The PDK used here is ASAP7 with modified .lib files: the timing, capacitance and power values were changed, while the .lef, .gds and wire RC files are unchanged. All results below are for the modified .lib, and differ from what the original PDK gives.

`src/rtl/seq_det_pkg.sv`:
```
// Shared types and constants for the stream-fed serial pattern detector.
package seq_det_pkg;

  typedef enum logic [0:0] {
    StIdle,
    StShift
  } state_e;

  // Pattern loaded at reset; callers truncate it to their pattern width.
  localparam logic [31:0] DefaultPattern = 32'b1001;

endpackage

```
`src/rtl/seq_pat_det.sv`:
```
// Moore pattern detector: shifts one bit per enabled cycle and registers a one-cycle match flag.
module seq_pat_det #(
  parameter int unsigned PAT_W = 4
) (
  input  logic             clk,
  input  logic             reset,
  input  logic             clear,
  input  logic             shift_en,
  input  logic             bit_in,
  input  logic [PAT_W-1:0] pattern,
  output logic             det
);

  localparam int unsigned FillW = $clog2(PAT_W + 1);

  logic [PAT_W-1:0] hist_q, hist_d;
  logic [FillW-1:0] fill_q, fill_d;
  logic             det_q;

  always_comb begin
    hist_d = {hist_q[PAT_W-2:0], bit_in};
    fill_d = (fill_q == FillW'(PAT_W)) ? fill_q : fill_q + 1'b1;
  end

  always_ff @(posedge clk or negedge reset) begin
    if (!reset) begin
      hist_q <= '0;
      fill_q <= '0;
      det_q  <= 1'b0;
    end else if (clear) begin
      hist_q <= '0;
      fill_q <= '0;
      det_q  <= 1'b0;
    end else if (shift_en) begin
      hist_q <= hist_d;
      fill_q <= fill_d;
      // Only a fully primed history may report a match.
      det_q  <= (fill_d == FillW'(PAT_W)) && (hist_d == pattern);
    end else begin
      det_q  <= 1'b0;
    end
  end

  assign det = det_q;

endmodule

```
`src/rtl/seq_det_stream_ctrl.sv`:
```
// Word-to-bit sequencer feeding seq_pat_det, with match counting and a sticky threshold irq.
// Define SEQ_DET_LSB_FIRST_EN to serialize words LSB-first instead of MSB-first.
module seq_det_stream_ctrl
  import seq_det_pkg::*;
#(
  parameter int unsigned WORD_W = 8,
  parameter int unsigned PAT_W  = 4,
  parameter int unsigned CNT_W  = 8
) (
  input  logic              clk,
  input  logic              reset,
  input  logic              cfg_load,
  input  logic [PAT_W-1:0]  cfg_pattern,
  input  logic [CNT_W-1:0]  cfg_thresh,
  input  logic              in_valid,
  input  logic [WORD_W-1:0] in_data,
  output logic              in_ready,
  input  logic              irq_clr,
  output logic              ser_bit,
  output logic              busy,
  output logic              det,
  output logic [CNT_W-1:0]  match_cnt,
  output logic              irq
);

  localparam int unsigned BitW = $clog2(WORD_W);

  state_e            state_q;
  logic [WORD_W-1:0] shreg_q;
  logic [BitW-1:0]   bit_cnt_q;
  logic [BitW-1:0]   ser_idx;
  logic [PAT_W-1:0]  pattern_q;
  logic              run_q;
  logic              shifting, last_bit, accept, load_ok;
  logic [CNT_W-1:0]  cnt_q, cnt_d;
  logic              cnt_chg_q, cnt_chg_d;
  logic              irq_q, irq_d;

  assign shifting = (state_q == StShift);
  assign last_bit = shifting && (bit_cnt_q == BitW'(WORD_W - 1));
  // run_q holds in_ready low until the first clock after reset release.
  assign in_ready = run_q && (!shifting || last_bit);
  assign accept   = in_valid && in_ready;
  assign load_ok  = cfg_load && !shifting;
  assign busy     = shifting;

`ifdef SEQ_DET_LSB_FIRST_EN
  assign ser_idx = bit_cnt_q;
`else
  assign ser_idx = BitW'(WORD_W - 1) - bit_cnt_q;
`endif

  assign ser_bit = shifting && shreg_q[ser_idx];

  always_ff @(posedge clk or negedge reset) begin
    if (!reset) begin
      state_q   <= StIdle;
      shreg_q   <= '0;
      bit_cnt_q <= '0;
      run_q     <= 1'b0;
    end else begin
      run_q <= 1'b1;
      unique case (state_q)
        StIdle: begin
          if (accept) begin
            shreg_q   <= in_data;
            bit_cnt_q <= '0;
            state_q   <= StShift;
          end
        end
        StShift: begin
          if (last_bit) begin
            bit_cnt_q <= '0;
            if (accept) shreg_q <= in_data;
            else        state_q <= StIdle;
          end else begin
            bit_cnt_q <= bit_cnt_q + 1'b1;
          end
        end
        default: state_q <= StIdle;
      endcase
    end
  end

  always_ff @(posedge clk or negedge reset) begin
    if (!reset)       pattern_q <= PAT_W'(DefaultPattern);
    else if (load_ok) pattern_q <= cfg_pattern;
  end

  seq_pat_det #(
    .PAT_W (PAT_W)
  ) u_det (
    .clk      (clk),
    .reset    (reset),
    .clear    (load_ok),
    .shift_en (shifting),
    .bit_in   (ser_bit),
    .pattern  (pattern_q),
    .det      (det)
  );

  always_comb begin
    cnt_d = cnt_q;
    if (irq_clr)                              cnt_d = CNT_W'(det);
    else if (det && cnt_q != {CNT_W{1'b1}})   cnt_d = cnt_q + 1'b1;
    // A clear coinciding with a match still counts as arriving at 1.
    cnt_chg_d = (cnt_d != cnt_q) || (irq_clr && det);
    irq_d = irq_clr ? 1'b0
                    : (irq_q || (cnt_chg_q && (cfg_thresh != '0) && (cnt_q == cfg_thresh)));
  end

  always_ff @(posedge clk or negedge reset) begin
    if (!reset) begin
      cnt_q     <= '0;
      cnt_chg_q <= 1'b0;
      irq_q     <= 1'b0;
    end else begin
      cnt_q     <= cnt_d;
      cnt_chg_q <= cnt_chg_d;
      irq_q     <= irq_d;
    end
  end

  assign match_cnt = cnt_q;
  assign irq       = irq_q;

endmodule

```
`config.mk`:
```
export PLATFORM = asap7
export DESIGN_NAME = seq_det_stream_ctrl
export DESIGN_NICKNAME = d
export VERILOG_FILES = /design/src/rtl/seq_det_pkg.sv /design/src/rtl/seq_pat_det.sv /design/src/rtl/seq_det_stream_ctrl.sv
export SDC_FILE = /design/constraint.sdc
export NUM_CORES = 1
export LEC_CHECK = 0
export ABC_AREA = 1
export BUFFER_PORTS_ARGS = -buffer_cell BUFx2_ASAP7_75t_R
export CORE_ASPECT_RATIO = 1.5
export CORE_MARGIN = 1
export CORE_UTILIZATION = 57
export CORNER = TC
export DETAILED_ROUTE_END_ITERATION = 10
export GPL_ROUTABILITY_DRIVEN = 0
export PLACE_DENSITY = 0.79
export SLEW_MARGIN = 20
export SYNTH_ARGS = -nofsm -noshare
export SYNTH_HDL_FRONTEND = slang
export SYNTH_SLANG_ARGS = --single-unit
export TC_NLDM_LIB_FILES = /design/modified/asap7sc7p5t_AO_RVT_TT_nldm_211120.lib /design/modified/asap7sc7p5t_INVBUF_RVT_TT_nldm_220122.lib /design/modified/asap7sc7p5t_OA_RVT_TT_nldm_211120.lib /design/modified/asap7sc7p5t_SIMPLE_RVT_TT_nldm_211120.lib /design/modified/asap7sc7p5t_SEQ_RVT_TT_nldm_220123.lib
```
`constraint.sdc`:
```
# times in ps, capacitances in fF
create_clock -name clk -period 310 [get_ports clk]
set_clock_uncertainty 15 [all_clocks]
set_input_delay 31 -clock clk [delete_from_list [all_inputs] [get_ports clk]]
set_output_delay 31 -clock clk [all_outputs]
set_load 1 [all_outputs]
```
`asap7_excerpts/config.mk`:
```
# From asap7/config.mk (excerpt)
# A value set with ?= is a default, which the design's own settings replace.
export DONT_USE_CELLS          = *x1p*_ASAP7* *xp*_ASAP7*
export DONT_USE_CELLS          += SDF* ICG*
export PLACE_DENSITY ?= 0.60
export MIN_ROUTING_LAYER       ?= M2
export MIN_CLK_ROUTING_LAYER   ?= M4
export MAX_ROUTING_LAYER       ?= M7
```
`asap7_excerpts/tech.lef`:
```
# From asap7/lef/asap7_tech_1x_201209.lef (excerpt)
LAYER M2
  TYPE ROUTING ;
  DIRECTION HORIZONTAL ;
  WIDTH 0.018 ;
  PITCH 0.045 0.036 ;
END M2
LAYER M3
  TYPE ROUTING ;
  DIRECTION VERTICAL ;
  PITCH 0.036 ;
  WIDTH 0.018 ;
END M3
LAYER M4
  TYPE ROUTING ;
  DIRECTION HORIZONTAL ;
  PITCH 0.048 ;
  WIDTH 0.024 ;
END M4
LAYER M5
  TYPE ROUTING ;
  DIRECTION VERTICAL ;
  PITCH 0.048 ;
  WIDTH 0.024 ;
END M5
LAYER M6
  TYPE ROUTING ;
  DIRECTION HORIZONTAL ;
  PITCH 0.064 ;
  WIDTH 0.032 ;
END M6
LAYER M7
  TYPE ROUTING ;
  DIRECTION VERTICAL ;
  PITCH 0.064 ;
  WIDTH 0.032 ;
  TYPE ROUTING ;
  DIRECTION VERTICAL ;
END M7
# From asap7/lef/asap7sc7p5t_28_R_1x_220121a.lef (excerpt)
SITE asap7sc7p5t
  CLASS CORE ;
  SIZE 0.054 BY 0.270 ;
END asap7sc7p5t
```
`asap7_excerpts/setRC.tcl`:
```
# From asap7/setRC.tcl (excerpt)
# kohm/um and fF/um, for estimates until the routed wires are extracted.
set_layer_rc -layer M2 -resistance 4.62311E-02 -capacitance 1.84542E-01
set_layer_rc -layer M3 -resistance 3.63251E-02 -capacitance 1.53955E-01
set_layer_rc -layer M4 -resistance 2.03083E-02 -capacitance 1.89434E-01
set_layer_rc -layer M5 -resistance 1.93005E-02 -capacitance 1.71593E-01
set_layer_rc -layer M6 -resistance 1.18619E-02 -capacitance 1.76146E-01
set_layer_rc -layer M7 -resistance 1.25311E-02 -capacitance 1.47030E-01
set_wire_rc -signal -resistance 3.23151E-02 -capacitance 1.73323E-01
set_wire_rc -clock -resistance 5.13971E-02 -capacitance 1.44549E-01
```
`asap7_excerpts/modified/cells.lib`:
```
/* modified .lib: these are not the original PDK's values */
/* Excerpt of the modified library that the flow read. It holds, for a selection of cell families,
   the type with the most total area after synthesis. Some cells of the worst setup path after
   layout are included. Delay tables are given for some arcs of that path, cut to the rows and
   columns near its slews and loads. The other tables are samples, cut to their first index points.
   Units and nominal conditions, the same in each file, are given once. Other cells, attributes and
   tables are omitted. */
/* /design/modified/asap7sc7p5t_AO_RVT_TT_nldm_211120.lib (modified) */
library (asap7sc7p5t_AO_RVT_TT_nldm_211120) {
  delay_model : table_lookup;
  capacitive_load_unit (1,ff);
  leakage_power_unit : "1pW";
  time_unit : "1ps";
  voltage_unit : "1V";
  nom_voltage : 0.7;
  lu_table_template (delay_template_7x7_x1) {
    variable_1 : input_net_transition;
    variable_2 : total_output_net_capacitance;
  }
  cell (AOI21x1_ASAP7_75t_R) {
    area : 0.11664;
    leakage_power () {
      value : 105.376;
    }
    pin (Y) {
      direction : output;
      function : "(!A1 * !B) + (!A2 * !B)";
      timing () {
        related_pin : "A1";
        timing_sense : negative_unate;
        timing_type : combinational;
        cell_fall (delay_template_7x7_x1) {
          index_1 ("10, 20, 40");
          index_2 ("0.72, 1.44, 2.88, 5.76");
          values ( \
            "8.15544, 9.92741, 13.4789, 20.471", \
            "10.4605, 12.6449, 16.3375, 23.2608", \
            "13.535, 16.4748, 21.2979, 29.0948" \
          );
        }
      }
    }
    pin (A1) {
      direction : input;
      capacitance : 0.979018;
      rise_capacitance : 0.96697;
      fall_capacitance : 0.979018;
    }
    pin (A2) {
      direction : input;
      capacitance : 0.847694;
      rise_capacitance : 0.847694;
      fall_capacitance : 0.846969;
    }
    pin (B) {
      direction : input;
      capacitance : 0.998246;
      rise_capacitance : 0.998246;
      fall_capacitance : 0.996512;
    }
  }
}
/* /design/modified/asap7sc7p5t_INVBUF_RVT_TT_nldm_220122.lib (modified) */
library (asap7sc7p5t_INVBUF_RVT_TT_nldm_211120) {
  lu_table_template (delay_template_7x7_x1) {
    variable_1 : input_net_transition;
    variable_2 : total_output_net_capacitance;
  }
  power_lut_template (power_template_7x7_x1) {
    variable_1 : input_transition_time;
    variable_2 : total_output_net_capacitance;
  }
  cell (BUFx2_ASAP7_75t_R) {
    area : 0.0729;
    pin (Y) {
      direction : output;
      function : "A";
      timing () {
        related_pin : "A";
        timing_sense : positive_unate;
        timing_type : combinational;
        cell_fall (delay_template_7x7_x1) {
          index_1 ("20, 40");
          index_2 ("1.44, 2.88");
          values ( \
            "28.1245, 31.6465", \
            "35.7201, 39.4375" \
          );
        }
      }
    }
    pin (A) {
      direction : input;
      capacitance : 0.560993;
      rise_capacitance : 0.560993;
      fall_capacitance : 0.560941;
    }
  }
  cell (BUFx6f_ASAP7_75t_R) {
    area : 0.1458;
    leakage_power () {
      value : 233.285;
    }
    pin (Y) {
      direction : output;
      function : "A";
    }
    pin (A) {
      direction : input;
      capacitance : 1.26301;
      rise_capacitance : 1.26177;
      fall_capacitance : 1.26301;
    }
  }
  cell (INVx1_ASAP7_75t_R) {
    area : 0.04374;
    leakage_power () {
      value : 34.788;
    }
    pin (Y) {
      direction : output;
      function : "!A";
      timing () {
        related_pin : "A";
        timing_sense : negative_unate;
        timing_type : combinational;
        cell_rise (delay_template_7x7_x1) {
          index_1 ("5, 10, 20");
          index_2 ("0.72, 1.44");
          values ( \
            "5.52572, 7.873", \
            "6.95949, 9.29272", \
            "9.27456, 12.2149" \
          );
        }
      }
      internal_power () {
        related_pin : "A";
        rise_power (power_template_7x7_x1) {
          index_1 ("5, 10, 20");
          index_2 ("0.72, 1.44");
          values ( \
            "0.091182, 0.0935678", \
            "0.0871777, 0.0894285", \
            "0.0857737, 0.0871965" \
          );
        }
      }
    }
    pin (A) {
      direction : input;
      capacitance : 0.570334;
      rise_capacitance : 0.570334;
      fall_capacitance : 0.570075;
    }
  }
}
/* /design/modified/asap7sc7p5t_OA_RVT_TT_nldm_211120.lib (modified) */
library (asap7sc7p5t_OA_RVT_TT_nldm_211120) {
  lu_table_template (delay_template_7x7_x1) {
    variable_1 : input_net_transition;
    variable_2 : total_output_net_capacitance;
  }
  cell (OAI21x1_ASAP7_75t_R) {
    area : 0.11664;
    leakage_power () {
      value : 63.0383;
    }
    pin (Y) {
      direction : output;
      function : "(!A1 * !A2) + (!B)";
      timing () {
        related_pin : "A1";
        timing_sense : negative_unate;
        timing_type : combinational;
        cell_rise (delay_template_7x7_x1) {
          index_1 ("10, 20");
          index_2 ("1.44, 2.88, 5.76");
          values ( \
            "11.1925, 15.5181, 23.9934", \
            "13.6975, 18.0381, 26.5023" \
          );
        }
      }
    }
    pin (A1) {
      direction : input;
      capacitance : 1.1569;
      rise_capacitance : 1.1569;
      fall_capacitance : 1.14093;
    }
    pin (A2) {
      direction : input;
      capacitance : 0.990597;
      rise_capacitance : 0.990597;
      fall_capacitance : 0.990519;
    }
    pin (B) {
      direction : input;
      capacitance : 1.30072;
      rise_capacitance : 1.29849;
      fall_capacitance : 1.30072;
    }
  }
}
/* /design/modified/asap7sc7p5t_SIMPLE_RVT_TT_nldm_211120.lib (modified) */
library (asap7sc7p5t_SIMPLE_RVT_TT_nldm_211120) {
  lu_table_template (delay_template_7x7_x1) {
    variable_1 : input_net_transition;
    variable_2 : total_output_net_capacitance;
  }
  power_lut_template (power_template_7x7_x1) {
    variable_1 : input_transition_time;
    variable_2 : total_output_net_capacitance;
  }
  cell (AND4x1_ASAP7_75t_R) {
    area : 0.10206;
    leakage_power () {
      value : 68.1746;
    }
    pin (Y) {
      direction : output;
      function : "(A * B * C * D)";
      timing () {
        related_pin : "A";
        timing_sense : positive_unate;
        timing_type : combinational;
        cell_rise (delay_template_7x7_x1) {
          index_1 ("5, 10, 20");
          index_2 ("0.72, 1.44");
          values ( \
            "19.8121, 22.9154", \
            "20.6613, 23.791", \
            "22.6271, 25.727" \
          );
        }
      }
    }
    pin (A) {
      direction : input;
      capacitance : 0.618405;
      rise_capacitance : 0.617202;
      fall_capacitance : 0.618405;
    }
    pin (B) {
      direction : input;
      capacitance : 0.574622;
      rise_capacitance : 0.574622;
      fall_capacitance : 0.562816;
    }
    pin (C) {
      direction : input;
      capacitance : 0.571276;
      rise_capacitance : 0.571276;
      fall_capacitance : 0.557534;
    }
    pin (D) {
      direction : input;
      capacitance : 0.59049;
      rise_capacitance : 0.59049;
      fall_capacitance : 0.576994;
    }
  }
  cell (NAND2x1_ASAP7_75t_R) {
    area : 0.08748;
    leakage_power () {
      value : 56.566;
    }
    pin (Y) {
      direction : output;
      function : "(!A) + (!B)";
      timing () {
        related_pin : "A";
        timing_sense : negative_unate;
        timing_type : combinational;
        cell_rise (delay_template_7x7_x1) {
          index_1 ("10, 20, 40");
          index_2 ("0.72, 1.44");
          values ( \
            "8.94845, 11.214", \
            "11.6555, 13.8783", \
            "15.7853, 18.737" \
          );
        }
      }
      internal_power () {
        related_pin : "B";
        rise_power (power_template_7x7_x1) {
          index_1 ("5, 10, 20");
          index_2 ("0.72, 1.44");
          values ( \
            "0.124093, 0.129029", \
            "0.119211, 0.123078", \
            "0.114381, 0.117324" \
          );
        }
      }
    }
    pin (A) {
      direction : input;
      capacitance : 0.881263;
      rise_capacitance : 0.881263;
      fall_capacitance : 0.849034;
    }
    pin (B) {
      direction : input;
      capacitance : 0.881395;
      rise_capacitance : 0.88007;
      fall_capacitance : 0.881395;
    }
  }
  cell (NOR2x1_ASAP7_75t_R) {
    area : 0.08748;
    leakage_power () {
      value : 50.0583;
    }
    pin (Y) {
      direction : output;
      function : "(!A * !B)";
      timing () {
        related_pin : "A";
        timing_sense : negative_unate;
        timing_type : combinational;
        cell_rise (delay_template_7x7_x1) {
          index_1 ("5, 10");
          index_2 ("0.72, 1.44");
          values ( \
            "11.6802, 15.211", \
            "13.5724, 17.1312" \
          );
        }
      }
    }
    pin (A) {
      direction : input;
      capacitance : 0.86117;
      rise_capacitance : 0.828819;
      fall_capacitance : 0.86117;
    }
    pin (B) {
      direction : input;
      capacitance : 0.874775;
      rise_capacitance : 0.874775;
      fall_capacitance : 0.872651;
    }
  }
  cell (OR3x1_ASAP7_75t_R) {
    area : 0.08748;
    leakage_power () {
      value : 67.1748;
    }
    pin (Y) {
      direction : output;
      function : "(A) + (B) + (C)";
      timing () {
        related_pin : "A";
        timing_sense : positive_unate;
        timing_type : combinational;
        cell_rise (delay_template_7x7_x1) {
          index_1 ("5, 10, 20");
          index_2 ("0.72, 1.44, 2.88");
          values ( \
            "9.97853, 12.2737, 16.6355", \
            "11.2353, 13.5262, 17.8948", \
            "13.3915, 15.688, 20.0615" \
          );
        }
      }
    }
    pin (A) {
      direction : input;
      capacitance : 0.467292;
      rise_capacitance : 0.467292;
      fall_capacitance : 0.465635;
    }
    pin (B) {
      direction : input;
      capacitance : 0.436919;
      rise_capacitance : 0.427977;
      fall_capacitance : 0.436919;
    }
    pin (C) {
      direction : input;
      capacitance : 0.437145;
      rise_capacitance : 0.427369;
      fall_capacitance : 0.437145;
    }
  }
  cell (TIEHIx1_ASAP7_75t_R) {
    area : 0.04374;
    leakage_power () {
      value : 0.412112;
    }
    pin (H) {
      direction : output;
      function : "1";
    }
  }
  cell (XOR2x2_ASAP7_75t_R) {
    area : 0.16038;
    leakage_power () {
      value : 134.005;
    }
    pin (Y) {
      direction : output;
      function : "(A * !B) + (!A * B)";
      timing () {
        related_pin : "A";
        timing_sense : positive_unate;
        timing_type : combinational;
        when : "!B";
        cell_rise (delay_template_7x7_x1) {
          index_1 ("5, 10");
          index_2 ("1.44, 2.88, 5.76");
          values ( \
            "16.798, 19.6469, 24.5294", \
            "17.6777, 20.5247, 25.4071" \
          );
        }
      }
    }
    pin (A) {
      direction : input;
      capacitance : 0.672211;
      rise_capacitance : 0.612577;
      fall_capacitance : 0.672211;
    }
    pin (B) {
      direction : input;
      capacitance : 0.709583;
      rise_capacitance : 0.709583;
      fall_capacitance : 0.703966;
    }
  }
}
/* /design/modified/asap7sc7p5t_SEQ_RVT_TT_nldm_220123.lib (modified) */
library (asap7sc7p5t_SEQ_RVT_TT_nldm_220123) {
  lu_table_template (delay_template_7x7) {
    variable_1 : input_net_transition;
    variable_2 : total_output_net_capacitance;
  }
  power_lut_template (passive_power_template_7x1) {
    variable_1 : input_transition_time;
  }
  cell (DFFASRHQNx1_ASAP7_75t_R) {
    area : 0.37908;
    leakage_power () {
      value : 144.278;
    }
    pin (QN) {
      direction : output;
      function : "IQN";
      timing () {
        related_pin : "CLK";
        timing_sense : non_unate;
        timing_type : rising_edge;
        cell_fall (delay_template_7x7) {
          index_1 ("10, 20, 40");
          index_2 ("1.44, 2.88, 5.76");
          values ( \
            "52.0764, 59.9825, 71.6658", \
            "54.9987, 62.9064, 74.5918", \
            "59.9273, 67.8373, 79.5262" \
          );
        }
      }
    }
    pin (CLK) {
      direction : input;
      capacitance : 0.347174;
      rise_capacitance : 0.347174;
      fall_capacitance : 0.345822;
      internal_power () {
        when : "(!D * !RESETN * !SETN * !QN)";
        rise_power (passive_power_template_7x1) {
          index_1 ("5, 10");
          values ( \
            "0.226962, 0.224492" \
          );
        }
      }
    }
    pin (D) {
      direction : input;
      capacitance : 0.421259;
      rise_capacitance : 0.421259;
      fall_capacitance : 0.419066;
    }
    pin (RESETN) {
      direction : input;
      capacitance : 0.554842;
      rise_capacitance : 0.554842;
      fall_capacitance : 0.552993;
    }
    pin (SETN) {
      direction : input;
      capacitance : 0.809588;
      rise_capacitance : 0.80793;
      fall_capacitance : 0.809588;
    }
    ff (IQN,IQNN) {
      clear : "!SETN";
      clocked_on : "CLK";
      next_state : "!D";
      preset : "!RESETN";
    }
  }
}
```
(results with the modified .lib)
* The excerpt's cells in the synthesized netlist
** Cells by type
- DFFASRHQNx1 :: number 34, total area 12.889 um2
- NAND2x1 :: number 40, total area 3.499 um2
- INVx1 :: number 49, total area 2.143 um2
- OAI21x1 :: number 17, total area 1.983 um2
- XOR2x2 :: number 11, total area 1.764 um2
- AOI21x1 :: number 14, total area 1.633 um2
- AND4x1 :: number 7, total area 0.714 um2
- BUFx6f :: number 3, total area 0.437 um2
- NOR2x1 :: number 4, total area 0.350 um2
- OR3x1 :: number 4, total area 0.350 um2
- BUFx2 :: number 2, total area 0.146 um2
- TIEHIx1 :: number 1, total area 0.044 um2
- types not in the excerpt (16) :: number 41, total area 4.986 um2
- all cells :: number 227, total area 30.939 um2

* Cell delays on the worst setup path of the routed design
Extracted parasitics: loads include the wires, and delays are computed at the effective capacitance, not at the whole load.
** Start of the path
- Path type :: reg2out
- Launch clock arrival :: 57.8 ps
** Arc by arc
- DFFASRHQNx1 :: pins CLK to QN, edge in and out rise to fall, wire delay to the input 0.0 ps, input transition 30.2 ps, fanout 4, load 2.74 fF, cell delay 64.6 ps
- BUFx3 :: pins A to Y, edge in and out fall to fall, wire delay to the input 0.2 ps, input transition 32.7 ps, fanout 7, load 6.59 fF, cell delay 38.6 ps
- NAND2x1 :: pins A to Y, edge in and out fall to rise, wire delay to the input 0.9 ps, input transition 24.3 ps, fanout 1, load 1.04 fF, cell delay 13.6 ps
- AOI21x1 :: pins A1 to Y, edge in and out rise to fall, wire delay to the input 0.1 ps, input transition 14.0 ps, fanout 2, load 1.95 fF, cell delay 12.2 ps
- OAI21x1 :: pins A1 to Y, edge in and out fall to rise, wire delay to the input 0.2 ps, input transition 18.2 ps, fanout 1, load 1.48 fF, cell delay 13.3 ps
- AOI21x1 :: pins A1 to Y, edge in and out rise to fall, wire delay to the input 0.2 ps, input transition 16.6 ps, fanout 3, load 2.70 fF, cell delay 14.8 ps
- BUFx2 :: pins A to Y, edge in and out fall to fall, wire delay to the input 0.3 ps, input transition 31.2 ps, fanout 1, load 1.23 fF, cell delay 31.8 ps
** End of the path
- Data arrival time :: 248.8 ps
- Data required time :: 264.0 ps
- Setup slack :: 15.2 ps

(results with the modified .lib)
==> run_results.csv <==
group,metric,value,unit
run_status,outcome,"finished, final reports clean",
pwr,vdd_ir_drop_max,2.92,mV
detailed_routing,vias,2189,
timing,fin_setup_tns,0,ps
timing,fin_crit_sh,0.951,
synth,ys_async_sr_fraction,1.00,
clock_network,path_clk_slew,33,ps
worst_setup_path,cp-start-kind,"flop",
job,maxCapViolations,0,
timing,period_needed,295,ps
synth,syn_inst,227,
detailed_routing,route.m3.wl,315,microns
placed_design,place_inst,359,
placed_design,pre_cts_slack,56.5,ps
global_route,overflow,0,
timing,fmax,3.39,GHz
synth,synth-main-ff-cell,"DFFASRHQNx1",
timing,rsz0062_at_grt,"no",
clock_network,cts-root-buf,"BUFx2",
timing,maxSlewHeadroom,0.559,
detailed_routing,avgRoutedWirePerCell,1.35,microns
worst_setup_path,required,264,ps
synth,synth.area.top_cells,"DFFASRHQNx1 (42%), NAND2x1 (11%), INVx1 (6.9%)",
placed_design,placed_area,36.3,sq um
cells_and_area,nets,361,
synth,synth_area_per_cell,0.136,sq um
cells_and_area,design_area,39.6,sq um
timing,worst_pin_slew,141,ps
placed_design,io_buffers,37,
worst_setup_path,worst-setup-path-type,"reg2out",
synth,seq_area_frac_synth,0.417,
floorplan,dieArea,88.3,sq um
detailed_routing,wl_m4,32,microns
clock_network,cts_tree,"built",
worst_setup_path,cp-end-kind,"output pin",
detailed_routing,drc_errors,0,
floorplan,die_y,11.0,microns
cells_and_area,final_cells,403,
pwr,powerDensity,11600,nW/um^2
synth,synth_commonest_cells,"INVx1 (49), NAND2x1 (40), DFFASRHQNx1 (34), OAI21x1 (17), AOI21x1 (14)",
detailed_routing,dr.pass1.iters,4,
cells_and_area,multiInputGateArea,14.8,sq um
floorplan,io_pins,38,
detailed_routing,drt-vias-per-instance,5.43,
cells_and_area,antenna_cells,0,
clock_network,clock_latency,59,ps
clock_network,ctsResizeCount,0,
cells_and_area,n_fill_cell,277,
synth,yosysWarnings,1,
synth,synth_cell_type_count,28,
detailed_routing,postRouteAntennaNets,0,
synth,syn_area,30.9,sq um
global_route,grt_usage,0.0811,
synth,synth_top_area_cell,"DFFASRHQNx1",
detailed_routing,routed_wl,543,microns
floorplan,fp-row-count,33,
global_route,grt_pass1_vias,2206,
global_route,grt_pass1_wl,948,microns
timing,finalSetupViolations,0,
cells_and_area,synthToLayoutAreaGrowth,28.0,%
floorplan,die_w,8.02,microns
cells_and_area,regArea,12.9,sq um
timing,finalHoldViolCount,0,
clock_network,cts_buffer_depth,2,
cells_and_area,layout-drive-gt1-share,0.326,
synth,ys_seq_elements,34,
pwr,power,458,uW
pwr,leakagePower,0.0151,uW
floorplan,core-area,52.9,sq um
floorplan,initial_core_util,0.585,
clock_network,cts_buffers,5,
hold_path,hp-class,"in2async",
placed_design,dp_hpwl,418,microns
synth,netlist.area_leader.share,0.417,
timing,worst_slack,15.2,ps
clock_network,htreeDepth,2,
detailed_routing,drt_iter0_drc,10,
global_route,grt_start_max_net_pins,35,
clock_network,clock_sink_count,34,
worst_setup_path,worst_ep_arrival_time,249,ps
timing,drv_slew,0,
detailed_routing,m2Wirelength,179,microns
worst_setup_path,crit_fanout,7,
worst_setup_path,ff2ff_setup_slack,46,ps
synth,yosysMostFrequentCell,"INVx1",
==> flip-flops by register name, indices dropped and copies added, names as in the netlist <==
signal / flops
cnt_chg_q: 1
bit_cnt_q: 3
shreg_q: 8
u_det.fill_q: 3
u_det.hist_q: 3
run_q: 1
busy: 1
match_cnt: 8
u_det.det: 1
pattern_q: 4
irq: 1
==> critical path, stage by stage, from the launching register on <==
cell and delay (ps):
DFFASRHQNx1 65, BUFx3 39, NAND2x1 14, AOI21x1 12, OAI21x1 13, AOI21x1 15
BUFx2 32
==> logic make-up after synthesis <==
family / share of synthesized area
and+or+nand+nor: 0.216
xor gates and xnor gates: 0.0674
DFF: 0.417
AOI/OAI and AO/OA: 0.196
other: 0.00141
buffers and inverters: 0.103
==> metal layers <==
metal,part of all wire,GRT usage,up-vias
M4,0.059,0.0220,25
M7,0,0,-
M5,0.029,0.0235,0
M2,0.33,0.148,1172
M3,0.58,0.197,96
M1,-,-,896
M6,0,0,0
==> placed cells by master, fill, tap and decap left out, drive strengths merged <==
| cell type | instances |
|---|---|
| AND2 | 2 |
| AND3 | 1 |
| AND4 | 7 |
| AO21 | 6 |
| AO22 | 4 |
| AOI21 | 14 |
| AOI211 | 1 |
| AOI22 | 1 |
| BUF | 82 |
| DFFASRHQN | 34 |
| INV | 51 |
| NAND2 | 41 |
| NAND3 | 6 |
| NOR2 | 4 |
| OA21 | 9 |
| OAI21 | 17 |
| OAI22 | 1 |
| OR2 | 1 |
| OR3 | 4 |
| OR4 | 3 |
| TIEHI | 35 |
| XNOR2 | 2 |
| XOR2 | 11 |
==> what timing repair did <==
action | CTS | global route
endpoints found under the hold margin | 53 | 3
hold buffers | 33 | 2
endpoints found under the setup margin | 0 | 1
setup buffers | 0 | 1
==> final cells by class <==
cell class / instances / area share
Multi-Input combinational cell: 135 / 0.374
Sequential cell: 34 / 0.325
Timing Repair Buffer: 74 / 0.137
Inverter: 51 / 0.0593
Tap cell: 66 / 0.0486
Tie cell: 35 / 0.0387
Clock buffer: 8 / 0.0169
==> report_power, final <==
| group | internal [uW] | switching, uW |
|---|---|---|
| sequential | 140 | 36.7 |
| combinational | 93.6 | 134 |
| clock | 17.7 | 35.8 |
| total | 252 | 206 |
==> stage by stage <==
| step | hold slack, ps | utilization |
|---|---|---|
| after detailed placement | 34.3 | 0.686 |
| after global routing | 4.00 | 0.748 |
| after floorplan | -7.20 | - |
| after global placement | 33.4 | 0.686 |
| final | 4.30 | 0.748 |
| after CTS | 1.14 | 0.744 |
==> path summary, 6_finish.rpt <==
check / startpoint / to / cells after the start
min in group clk: cfg_thresh[3] / irq / 5
hold / removal: reset / u_det.fill_q[2] / 2
hold reg to reg: irq / irq / 1
setup reg to reg: bit_cnt_q[0] / shreg_q[0] / 7
max in group asynchronous: reset / pattern_q[0] / 2
setup / recovery: bit_cnt_q[0] / ser_bit / 6
No activity file was read; power rests on OpenSTA's default activity.
